==> src/rtl/dnd_pkg.sv <==
// Shared DND pipeline types: CAVIAR event layout and default field widths.
package dnd_pkg;

    localparam int DND_XY_BITS = 9;
    localparam int DND_EV_W    = 2 * DND_XY_BITS + 1;
    localparam int DND_SCORE_W = 16;

    // Member order packs to {pol, y, x}, matching the ev_in bit order.
    typedef struct packed {
        logic                   pol;
        logic [DND_XY_BITS-1:0] y;
        logic [DND_XY_BITS-1:0] x;
    } caviar_ev_t;

    function automatic caviar_ev_t make_ev(input logic [DND_XY_BITS-1:0] x,
                                           input logic [DND_XY_BITS-1:0] y,
                                           input logic                   pol);
        caviar_ev_t ev;
        ev.pol = pol;
        ev.y   = y;
        ev.x   = x;
        return ev;
    endfunction

endpackage

==> src/rtl/dnd_tag_fifo.sv <==
// Register-based in-order tag FIFO; a push is accepted while full if a pop happens in the same cycle.
module dnd_tag_fifo
    import dnd_pkg::*;
#(
    parameter int W     = DND_EV_W,
    parameter int DEPTH = 4
) (
    input  logic                     clk,
    input  logic                     rst,
    input  logic                     push,
    input  logic                     pop,
    input  logic [W-1:0]             din,
    output logic [W-1:0]             dout,
    output logic                     full,
    output logic                     empty,
    output logic [$clog2(DEPTH):0]   count
);

    localparam int AW = $clog2(DEPTH);
    localparam logic [AW:0] DEPTH_C = (AW + 1)'(DEPTH);

    logic [W-1:0]  mem [DEPTH];
    logic [AW-1:0] wr_ptr;
    logic [AW-1:0] rd_ptr;
    logic          push_ok;
    logic          pop_ok;

    always_comb begin
        full    = (count == DEPTH_C);
        empty   = (count == '0);
        pop_ok  = pop && !empty;
        push_ok = push && (!full || pop_ok);
        dout    = mem[rd_ptr];
    end

    always_ff @(posedge clk) begin
        if (rst) begin
            wr_ptr <= '0;
            rd_ptr <= '0;
            count  <= '0;
        end else begin
            if (push_ok) begin
                mem[wr_ptr] <= din;
                wr_ptr      <= wr_ptr + 1'b1;
            end
            if (pop_ok) begin
                rd_ptr <= rd_ptr + 1'b1;
            end
            case ({push_ok, pop_ok})
                2'b10:   count <= count + 1'b1;
                2'b01:   count <= count - 1'b1;
                default: count <= count;
            endcase
        end
    end

endmodule

==> src/rtl/dnd_event_classifier.sv <==
// Pairs each queued CAVIAR event with its MLP score, flags signal/noise against a threshold,
// and keeps saturating signal/noise statistics plus sticky FIFO error flags.
module dnd_event_classifier
    import dnd_pkg::*;
#(
    parameter int CAVIAR_X_Y_BITS = DND_XY_BITS,
    parameter int W_Y             = DND_SCORE_W,
    parameter int DEPTH           = 4,
    parameter int CNT_W           = 32
) (
    input  logic                         clk,
    input  logic                         rst,
    input  logic [2*CAVIAR_X_Y_BITS:0]   ev_in,
    input  logic                         ev_in_vld,
    input  logic [W_Y-1:0]               score,
    input  logic                         score_vld,
    input  logic [W_Y-1:0]               threshold,
    input  logic                         clr_cnt,
    output logic [2*CAVIAR_X_Y_BITS:0]   ev_out,
    output logic                         ev_out_sig,
    output logic                         ev_out_vld,
    output logic                         busy,
    output logic                         ovf_err,
    output logic                         unf_err,
    output logic [CNT_W-1:0]             sig_cnt,
    output logic [CNT_W-1:0]             noise_cnt
);

    localparam int EV_W = 2 * CAVIAR_X_Y_BITS + 1;
    localparam int CW   = $clog2(DEPTH) + 1;
    localparam logic [CW-1:0] DEPTH_C = CW'(DEPTH);

    logic [EV_W-1:0] head_ev;
    logic            fifo_full;
    logic            fifo_empty;
    logic [CW-1:0]   fifo_count;
    logic            pop_ok;
    logic            push_drop;
    logic            is_sig;

    dnd_tag_fifo #(
        .W     (EV_W),
        .DEPTH (DEPTH)
    ) u_tag_fifo (
        .clk   (clk),
        .rst   (rst),
        .push  (ev_in_vld),
        .pop   (score_vld),
        .din   (ev_in),
        .dout  (head_ev),
        .full  (fifo_full),
        .empty (fifo_empty),
        .count (fifo_count)
    );

    always_comb begin
        pop_ok    = score_vld && !fifo_empty;
        push_drop = ev_in_vld && fifo_full && !pop_ok;
        is_sig    = ($signed(score) >= $signed(threshold));
        busy      = (fifo_count == DEPTH_C);
    end

    always_ff @(posedge clk) begin
        if (rst) begin
            ev_out     <= '0;
            ev_out_sig <= 1'b0;
            ev_out_vld <= 1'b0;
            ovf_err    <= 1'b0;
            unf_err    <= 1'b0;
            sig_cnt    <= '0;
            noise_cnt  <= '0;
        end else begin
            ev_out_vld <= pop_ok;
            if (pop_ok) begin
                ev_out     <= head_ev;
                ev_out_sig <= is_sig;
            end

            if (push_drop) ovf_err <= 1'b1;
            if (score_vld && fifo_empty) unf_err <= 1'b1;

            // Clear takes priority over a same-cycle increment.
            if (clr_cnt) begin
                sig_cnt   <= '0;
                noise_cnt <= '0;
            end else if (pop_ok) begin
                if (is_sig) begin
                    if (sig_cnt != '1) sig_cnt <= sig_cnt + 1'b1;
                end else begin
                    if (noise_cnt != '1) noise_cnt <= noise_cnt + 1'b1;
                end
            end
        end
    end

endmodule

==> config.mk <==
export PLATFORM = asap7
export DESIGN_NAME = dnd_event_classifier
export DESIGN_NICKNAME = d
export VERILOG_FILES = /design/src/rtl/dnd_pkg.sv /design/src/rtl/dnd_tag_fifo.sv /design/src/rtl/dnd_event_classifier.sv
export SDC_FILE = /design/constraint.sdc
export NUM_CORES = 1
export LEC_CHECK = 0
export BUFFER_PORTS_ARGS = -buffer_cell BUFx4_ASAP7_75t_R
export CAP_MARGIN = 5
export CORE_UTILIZATION = 50
export CORNER = BC
export DETAILED_ROUTE_END_ITERATION = 8
export GPL_TIMING_DRIVEN = 0
export PLACE_DENSITY = 0.75
export REMOVE_ABC_BUFFERS = 1
export SYNTH_ARGS = -nofsm -noshare
export SYNTH_HDL_FRONTEND = slang
export SYNTH_SLANG_ARGS = --single-unit
==> constraint.sdc <==
# times in ps, capacitances in fF
create_clock -name clk -period 360 [get_ports clk]
set_input_delay 36 -clock clk [delete_from_list [all_inputs] [get_ports clk]]
set_output_delay 36 -clock clk [all_outputs]
set_load 1 [all_outputs]
Word-level counts from Yosys, hierarchy flattened
Memory sizes are Yosys's and may differ from the RTL's. A register that Yosys moved wholly into a read port is not among the register bits.
Index checks and enable logic that the tools add are counted.
{"block": "op_classes", "add_sub_neg": 6, "order_cmp": 1, "eq_ne": 5, "muxes": 4, "bitwise_logic": 1, "reduce_logical": 14}
{"op": "$add A32 B1 Y32 const B", "n": 2}
{"op": "$ne A32 B32 Y1 const B", "n": 2}
{"op": "$ge A16 B16 Y1", "n": 1}
{"op": "$pmux W3 S2", "n": 1}
{"op": "$reduce_and A3 Y1", "n": 2}
{"op": "$logic_and A1 B1 Y1", "n": 5}
{"op": "$add A2 B1 Y2 const B", "n": 2}
{"op": "$add A3 B1 Y3 const B", "n": 1}
{"op": "$eq A3 B3 Y1 const B", "n": 1}
{"op": "$logic_not A1 Y1", "n": 3}
{"op": "$logic_not A3 Y1", "n": 1}
{"op": "$mux W1", "n": 3}
{"op": "$sub A3 B1 Y3 const B", "n": 1}
{"op": "$eq A2 B1 Y1 const B", "n": 1}
{"op": "$eq A2 B2 Y1 const B", "n": 1}
{"op": "$reduce_bool A2 Y1", "n": 1}
{"op": "$reduce_or A2 Y1", "n": 1}
{"op": "$logic_or A1 B1 Y1", "n": 1}
{"op": "$not A1 Y1", "n": 1}
{"block": "totals", "ff_bits": 75, "ramBits": 76, "out_inout_bits": 88, "wordCells": 41, "mem_count": 1}
{"name": "u_tag_fifo.mem", "words": 4, "word_bits": 19, "rd": 1, "rd_clocked_by_memory_dff": 1, "write_ports": 1, "line": "dnd_tag_fifo.sv:22", "rtl": "logic [W-1:0] mem [DEPTH];"}

Logic depth before layout (Yosys ltp)
Gate-level depths: netlist of run 1.
{"block": "logic_depth", "depth_word": 8, "mapped_depth": 12, "mapped_depth_nobuf": 8}

Hierarchy
Synthesis of run 1 repeated with hierarchy kept, for this count alone.
{"block": "hier_totals", "cells_unflattened": 1095, "area_unflattened_um2": 134.923}
{"module": "dnd_event_classifier", "n_inst": 1, "cells_each": 581, "area_per_inst_um2": 70.232, "seq_area_each_um2": 25.369}
{"module": "dnd_tag_fifo", "n_inst": 1, "cells_each": 514, "area_per_inst_um2": 64.691, "seq_area_each_um2": 24.786}

Worst setup path before layout of run 1
No wires, ideal clock.
{"block": "synth_timing", "kind": "register -> register", "startpoint": "reg sig_cnt[6]", "endpoint": "reg sig_cnt[12]", "setup_ps": 15.2, "arrival_time_ps": 297.7, "required_time_ps": 344.8, "slack_ps": 47.1, "stages_incl_launch_ff": 12, "path_cell_list": "DFFHQNx1 -> OR5x1 -> OR3x1 -> BUFx6f -> OR5x1 -> BUFx3 -> OR4x1 -> NOR2x1 -> OR3x2 -> BUFx3 -> BUFx3 -> OA211x2"}
{"block": "synth_between", "elab_chain_cells": 2, "word_cells_on_any_way": 3}
{"element": "start, declared", "line": "dnd_event_classifier.sv:25", "rtl": "output logic [CNT_W-1:0] sig_cnt,"}
{"element": "start signal, assigned", "line": "dnd_event_classifier.sv:88", "rtl": "if (sig_cnt != '1) sig_cnt <= sig_cnt + 1'b1;"}
{"element": "parallel branches: the longest is 2 deep, another holds $add A32 B1 Y32"}
Several ways; the timed one is not identified.
A chain may end at the register's enable or synchronous reset.

Final worst setup path of run 1
{"block": "layout_timing", "startpoint": "reg sig_cnt[6]", "endpoint": "reg sig_cnt[22]"}
Same word-level chain as after synthesis.

==> results of run 1 <==
## sequential cells by signal, summed over array words and instances, names as in the netlist
| signal | cells |
|---|---|
| u_tag_fifo.wr_ptr | 2 |
| ev_out_vld | 1 |
| sig_cnt | 32 |
| ovf_err | 1 |
| u_tag_fifo.count | 3 |
| ev_out_sig | 1 |
| noise_cnt | 32 |
| ev_out | 19 |
| u_tag_fifo.mem | 76 |
| u_tag_fifo.rd_ptr | 2 |
| unf_err | 1 |
## placed cells by master (no fill, tap or decap), types with 2 or more instances in the layout
master          n
AND4x1         18
OR2x2          18
AO31x2          5
NOR3x1          5
AOI21x1        16
NAND2x2         2
OA21x2         95
CKINVDCx6p67    3
AO21x1         63
OA211x2        38
AND2x2         45
OR5x1           8
AOI22x1         2
BUFx10         16
BUFx4         144
OR4x1          16
CKINVDCx8       2
AOI211x1        8
NAND2x1       101
BUFx2          25
DFFHQNx1      170
INVx1         138
XOR2x2          3
AO22x1          5
AO221x1         3
XNOR2x2        20
NOR2x1         45
OR3x1          45
OAI21x1        13
INVx8           4
OA31x2          3
NAND3x1         3
AND3x1         24
## path summary, 6_finish.rpt
check,end
setup / recovery,sig_cnt[22]
hold / removal,u_tag_fifo.mem[0][15]
setup reg to reg,sig_cnt[22]
hold reg to reg,noise_cnt[12]
## routing by layer
| metal | wire, um | vias to the layer above |
|---|---|---|
| M2 | 909 | 4596 |
| M3 | 1070 | 465 |
| M4 | 261 | 92 |
| M1 | - | 3514 |
| M7 | 0 | - |
| M5 | 94 | 2 |
| M6 | 0 | 0 |
## per-stage QoR
step | area, sq um | instances | power, W | hold WS [ps]
3_5_place_dp | 136 | 1179 | 0.00138 | 40.1
2_1_floorplan | 118 | 922 | 0.00130 | 30.7
4_1_cts | 145 | 1232 | 0.00204 | 1.14
3_3_place_gp | 136 | 1179 | 0.00138 | 39.3
6_report | 145 | 1236 | 0.00203 | 2.17
5_1_grt | 145 | 1236 | 0.00208 | 0.199
## repair_timing
item,in CTS,in global routing
setup endpoints to repair,37,10
pin swaps,0,0
endpoints found under the hold margin,85,4
resized for setup,2,2
hold buffers,21,4
## worst min-delay path, stage by stage
cell,delay [ps]
BUFx2,10
BUFx4,18
AO21x1,15
## cell type report
| type | count | area (sq um) |
|---|---|---|
| Clock buffer | 18 | 3.48 |
| Clock inverter | 14 | 3.30 |
| Fill cell | 1261 | 95.0 |
| Inverter | 139 | 6.09 |
| Multi-Input combinational cell | 613 | 63.0 |
| Sequential cell | 170 | 49.6 |
| Tap cell | 114 | 3.32 |
| Timing Repair Buffer | 168 | 16.4 |
## kinds of logic (layout without fill, tap and decap cells)
| logic type | after synthesis | after routing |
|---|---|---|
| AOI/OAI and AO/OA | 255 | 255 |
| xor gates and xnor gates | 24 | 24 |
| adders and majority gates | 1 | 1 |
| buffers and inverters | 194 | 339 |
| DFF | 170 | 170 |
| and+or+nand+nor | 333 | 333 |
## power by group through the flow
| stage | clock network (W) | registers [W] | logic, W |
|---|---|---|---|
| global placement | 0 | 0.000985 | 0.000395 |
| CTS | 0.000671 | 0.000962 | 0.000405 |
| detailed placement | 0 | 0.000985 | 0.000398 |
| floorplan | 0 | 0.000978 | 0.000322 |
| global route | 0.000693 | 0.000966 | 0.000426 |
| finish | 0.000664 | 0.000961 | 0.000406 |
==> results by group, run 1 <==
Clock network
  • Clock Path Buffers: 2
  • Clock Latency Late Sink: ~64 ps
  • TritonCTS clock tree: built
  • Clk root buf: BUFx4
  • Clock sinks: 170
  • Total CTS buffers: 17
  • Clk pin slew, worst setup/hold paths: 18 ps
  • Buffer count from post-CTS setup fixing: 0
  • H-tree depth: 4

Drt
  • Vias per cell: around 7
  • DRT iter0 DRCs: roughly 120
  • Routed wire length: 2.34 mm
  • 1st-pass router iterations: 4
  • Antenna viol nets, final: 0
  • Routed via count: ~8700
  • Routed len/inst: 1.89 um
  • Drt drc: 0

Synth
  • Count leader, synth: DFFHQNx1
  • Dominant synthesized flop cell: DFFHQNx1
  • Compound-Gate Fraction of Synth Area: ~23%
  • Ys Warns: 1
  • Top cell type's share of synthesized area: ~40%
  • Main combinational cell family by area after synthesis: simple AND/OR/NAND/NOR gates
  • Syn_area_per_cell: 0.126 sq um
  • Ys async rst share: 0%
  • Synth area leader: DFFHQNx1
  • Adder-cell share of the synthesized area: 0.107%
  • XOR/XNOR share of the synthesized area: approximately 3.1%
  • Top post-synthesis cells by area: DFFHQNx1, OA21x2, NAND2x1
  • Cell Area, Synth: 123 sq um
  • Top post-synthesis cells by count: DFFHQNx1, INVx1, NAND2x1
  • Register area share after synthesis: 40.4%
  • Number of distinct library cells after synthesis: 38
  • Simple-gate share of the synthesized area: about a quarter
  • Post-synthesis register bit count: 170
  • Syn Inst Count: about 1000

Setup path
  • CP required: just over 400 ps
  • Crit path largest cell delay: just under 60 ps
  • CP Launch Point: sig_cnt[6]
  • CP delay by family, top: simple AND/OR/NAND/NOR gates
  • Worst R2R Setup Slack: ~9.8 ps
  • Critical Path Fanout Max: 32
  • R2R cell count: 8
  • Worst Path Arrival: ~400 ps
  • Crit. path cell count: 8
  • Kind of start point of the critical path: flip-flop
  • Worst-path cell chain: OR5x1 -> OR3x1 -> OR5x1 -> OR4x1 -> NOR2x1 -> OR3x4 -> OR3x1 -> OA211x2
  • Critical Path Sink Type: flip-flop
  • Origin of the critical flop-to-flop path: sig_cnt[6]
  • Crit Path Class: flip-flop to flip-flop
  • Critical-path top delay cell: OR5x1
  • WP buf/inv: 0

GRT
  • GRT overflow: 0
  • Largest net degree at the start of global routing: 45
  • Routing usage on M4: under 10%
  • Vias in the first global route: between 8000 and 9000
  • First-pass GRT wire length: 3.74 mm
  • GR Util M2: a little over a fifth
  • GR Util M3: between 10% and 20%
  • Layer with the highest usage: M2
  • Overall Global Routing Usage: a little under a tenth

Power and ir drop
  • Cell Int Power: ~0.0014 W
  • Net Sw Power: approximately 0.0006 W
  • Peak VDD IR: approximately 4400 uV
  • Sw Ratio: 29.1%
  • Clock share of power: between 30 and 40%
  • Sequential group share of total power: between 40% and 50%
  • Combinational power share: between 20% and 30%
  • Leakage: roughly 93 nW
  • PD cells: 14000 nW/um^2

Finish
  • Synth-to-Final Area Change: 18.3%
  • Final-stage net count: roughly 1200
  • N_diodes: 0
  • Post-layout util: just over 60%
  • Share of cells above drive strength 1: between 30% and 40%

Floorplan
  • # IOs: roughly 140
  • DIE AREA: ~310 sq um
  • Initial Util: 51.1%
  • Die X-Extent: ~18 um
  • CORE AREA: about 240 sq um
  • # rows: 57
  • Chip height: between 15 and 20 um

STA
  • Final setup vio count: 0
  • Final min period: approximately 350 ps
  • Final WS setup: ~10 ps
  • Max-slew violations: 0
  • RSZ-0062 raised after global routing: no
  • Clock Skew: 5.69 ps
  • FMAX: 2860 MHz
  • Max_slew headroom: between 10% and 20%
  • Final period utilization: 97.3%
  • Sum of negative setup slack: 0 ps
  • Slew @ Worst Pin: 260 ps
  • Hold Vio Cnt, Final: 0

Placed design
  • I/O Buffers: roughly 140
  • DP HPWL: approximately 1.6 mm
  • Post-Place Worst Slack: -42.0 ps
  • Routability Congestion: between 0.5 and 0.6

Run status
  • Status: finished, final reports clean

Flow run
  • MaxCap Viol Count: 0

Worst hold path
  • Min-delay src: ev_in[15]
  • Hold Crit Class: input pin to flip-flop
  • WHS Path Cells: 3
Note: power is estimated with default switching activity, not from simulation.
==> run 2, diff against run 1 <==
Settings changed: MAX_ROUTING_LAYER set to M5.
==> run 2 against run 1 <==
Die area is the same. Via count shrank 0.63%. Power is essentially flat. Critical path depth is the same.
==> results by group, run 2 (synthesized netlist as in run 1, its figures left out) <==
STA
  • Final setup vio count: 0 (unchanged)
  • Sum of negative setup slack: 0 ps (unchanged)
  • RSZ-0062 raised after global routing: no
  • FMAX: 2890 MHz (+1.2%)
  • Final min period: 346 ps (-4.01 ps)
  • Final period utilization: 96.2% (-1.1 points)
  • Clock Skew: 6.32 ps (+0.630 ps)
  • Max_slew headroom: 18.8% (+0.092 points)
  • Max-slew violations: 0 (unchanged)
  • Final WS setup: 13.8 ps (+4.01 ps)
  • Slew @ Worst Pin: 260 ps (-0.295 ps)
  • Hold Vio Cnt, Final: 0 (unchanged)

Power and ir drop
  • Peak VDD IR: 4380 uV (about the same)
  • Leakage: 93.3 nW (unchanged)
  • PD cells: 14000 nW/um^2 (about the same)

Placed design
  • Routability Congestion: 0.596 (+8.1%)
  • Placed instance area: 136 sq um (unchanged)
  • I/O Buffers: 143 (unchanged)
  • DP HPWL: 1.57 mm (unchanged)
  • Post-Place Worst Slack: -42.1 ps (-0.0930 ps)

Clock network
  • H-tree depth: 4 (unchanged)
  • Total CTS buffers: 17 (unchanged)
  • Buffer count from post-CTS setup fixing: 0 (unchanged)
  • Clock Latency Late Sink: 65 ps (about the same)
  • Clk root buf: BUFx4
  • Clock Path Buffers: 2 (unchanged)
  • Clock sinks: 170 (unchanged)
  • Clk pin slew, worst setup/hold paths: 18 ps (about the same)
  • TritonCTS clock tree: built

Finish
  • Final-stage net count: 1165 (unchanged)
  • Top Registers: u_tag_fifo.mem x76, noise_cnt x32, sig_cnt x32
  • Largest register by flop count: u_tag_fifo.mem
  • Share of cells above drive strength 1: 38.8% (unchanged)
  • Max FFs per register: 76 (unchanged)
  • Post-layout util: 60.4% (unchanged)
  • Commonest cells after routing, fill and taps aside: DFFHQNx1, BUFx4, INVx1
  • Most common cell after layout, fill and taps aside: DFFHQNx1
  • N_diodes: 0 (unchanged)
  • Cell area after layout: 145 sq um (unchanged)
  • Synth-to-Final Area Change: 18.3% (unchanged)

Floorplan
  • # IOs: 144 (unchanged)
  • Die X-Extent: 17.7 um (unchanged)
  • # rows: 57 (unchanged)
  • DIE AREA: 312 sq um (unchanged)
  • Initial Util: 51.1% (unchanged)
  • Chip height: 17.7 um (unchanged)
  • CORE AREA: 240 sq um (unchanged)

GRT
  • GRT overflow: 0 (unchanged)
  • Vias in the first global route: 8057 (-0.31%)
  • Largest net degree at the start of global routing: 45 (unchanged)
  • First-pass GRT wire length: 3.74 mm (about the same)
  • Overall Global Routing Usage: 11.9% (+2.8 points)

Setup path
  • CP required: 414 ps (+2 ps)
  • R2R cell count: 8 (unchanged)
  • Crit path largest cell delay: 55 ps (-3 ps)
  • Kind of start point of the critical path: flip-flop
  • Critical Path Sink Type: flip-flop
  • Worst-path cell chain: NAND3x1 -> NAND2x2 -> AOI211x1 -> OA21x2 -> AO221x1 -> AND3x1 -> AND5x1 -> AO21x1
  • Crit Path Class: flip-flop to flip-flop
  • Critical Path Fanout Max: 30 (-6.3%)
  • Worst Path Arrival: 400 ps (-2 ps)
  • Critical-path top delay cell: DFFHQNx1

Run status
  • Status: finished, final reports clean

Drt
  • Vias per cell: 6.97 (-0.63%)
  • 1st-pass router iterations: 4 (unchanged)
  • Routed len/inst: 1.89 um (-0.21%)
  • Antenna viol nets, final: 0 (unchanged)
  • Routed via count: 8614 (-0.63%)
  • Drt drc: 0 (unchanged)
  • Routed wire length: 2.33 mm (-0.21%)
  • DRT iter0 DRCs: 125 (+0.81%)

Flow run
  • MaxCap Viol Count: 0 (unchanged)

Worst hold path
  • WHS Path Cells: 3 (unchanged)
  • Hold Crit Class: input pin to flip-flop
-- run 2: cell counts in the layout (fill, tap and decap cells not counted) --
Identical to the previous run, type by type.
-- run 2: final cells by class --
type | count | area [sq um]
Clock buffer | 18 | 3.48
Clock inverter | 14 | 3.30
Fill cell | 1261 | 95.0
Inverter | 139 | 6.09
Multi-Input combinational cell | 613 | 63.0
Sequential cell | 170 | 49.6
Tap cell | 114 | 3.32
Timing Repair Buffer | 168 | 16.4
-- run 2: power by group --
group          total [W]  internal (W)  switching (W)
clock           0.000665      0.000314       0.000351
combinational   0.000406      0.000244       0.000161
sequential      0.000961      0.000881      0.0000796
-- run 2: per-layer routing --
| metal | GRT usage, % | routed length [um] | vias to the layer above |
|---|---|---|---|
| M2 | 21.8 | 931 | 4585 |
| M4 | 2.79 | 239 | 83 |
| M7 | - | 0 | - |
| M3 | 17.6 | 1070 | 432 |
| M1 | - | - | 3514 |
| M5 | 2.61 | 94 | 0 |
| M6 | - | 0 | 0 |
-- run 2: path summary, 6_finish.rpt --
check	from	end	slack [ps]
min	ev_in[0]	u_tag_fifo.mem[3][0]	4
max	u_tag_fifo.count[2]	noise_cnt[16]	14
max reg2reg	u_tag_fifo.count[2]	noise_cnt[16]	14
min reg2reg	noise_cnt[12]	noise_cnt[12]	40
-- run 2: through the flow --
stage                     hold WS (ps)  power, W  cells
final                             3.58   0.00203   1236
after global routing             0.242   0.00209   1236
after CTS                         1.08   0.00204   1232
after detailed placement          40.1   0.00138   1179
after global placement            39.3   0.00138   1179
after floorplan                   30.7   0.00130    922
-- run 2: repair_timing --
item | CTS | global route
hold buffers | 21 | 4
endpoints found under the hold margin | 85 | 4
resized for setup | 2 | 2
endpoints found under the setup margin | 37 | 10
-- run 2: worst max-delay path, delay by kind of cell (launching register included) --
kind            cells  cell delay (ps)
simple gates        4              164
compound gates      4              106
flops               1               55
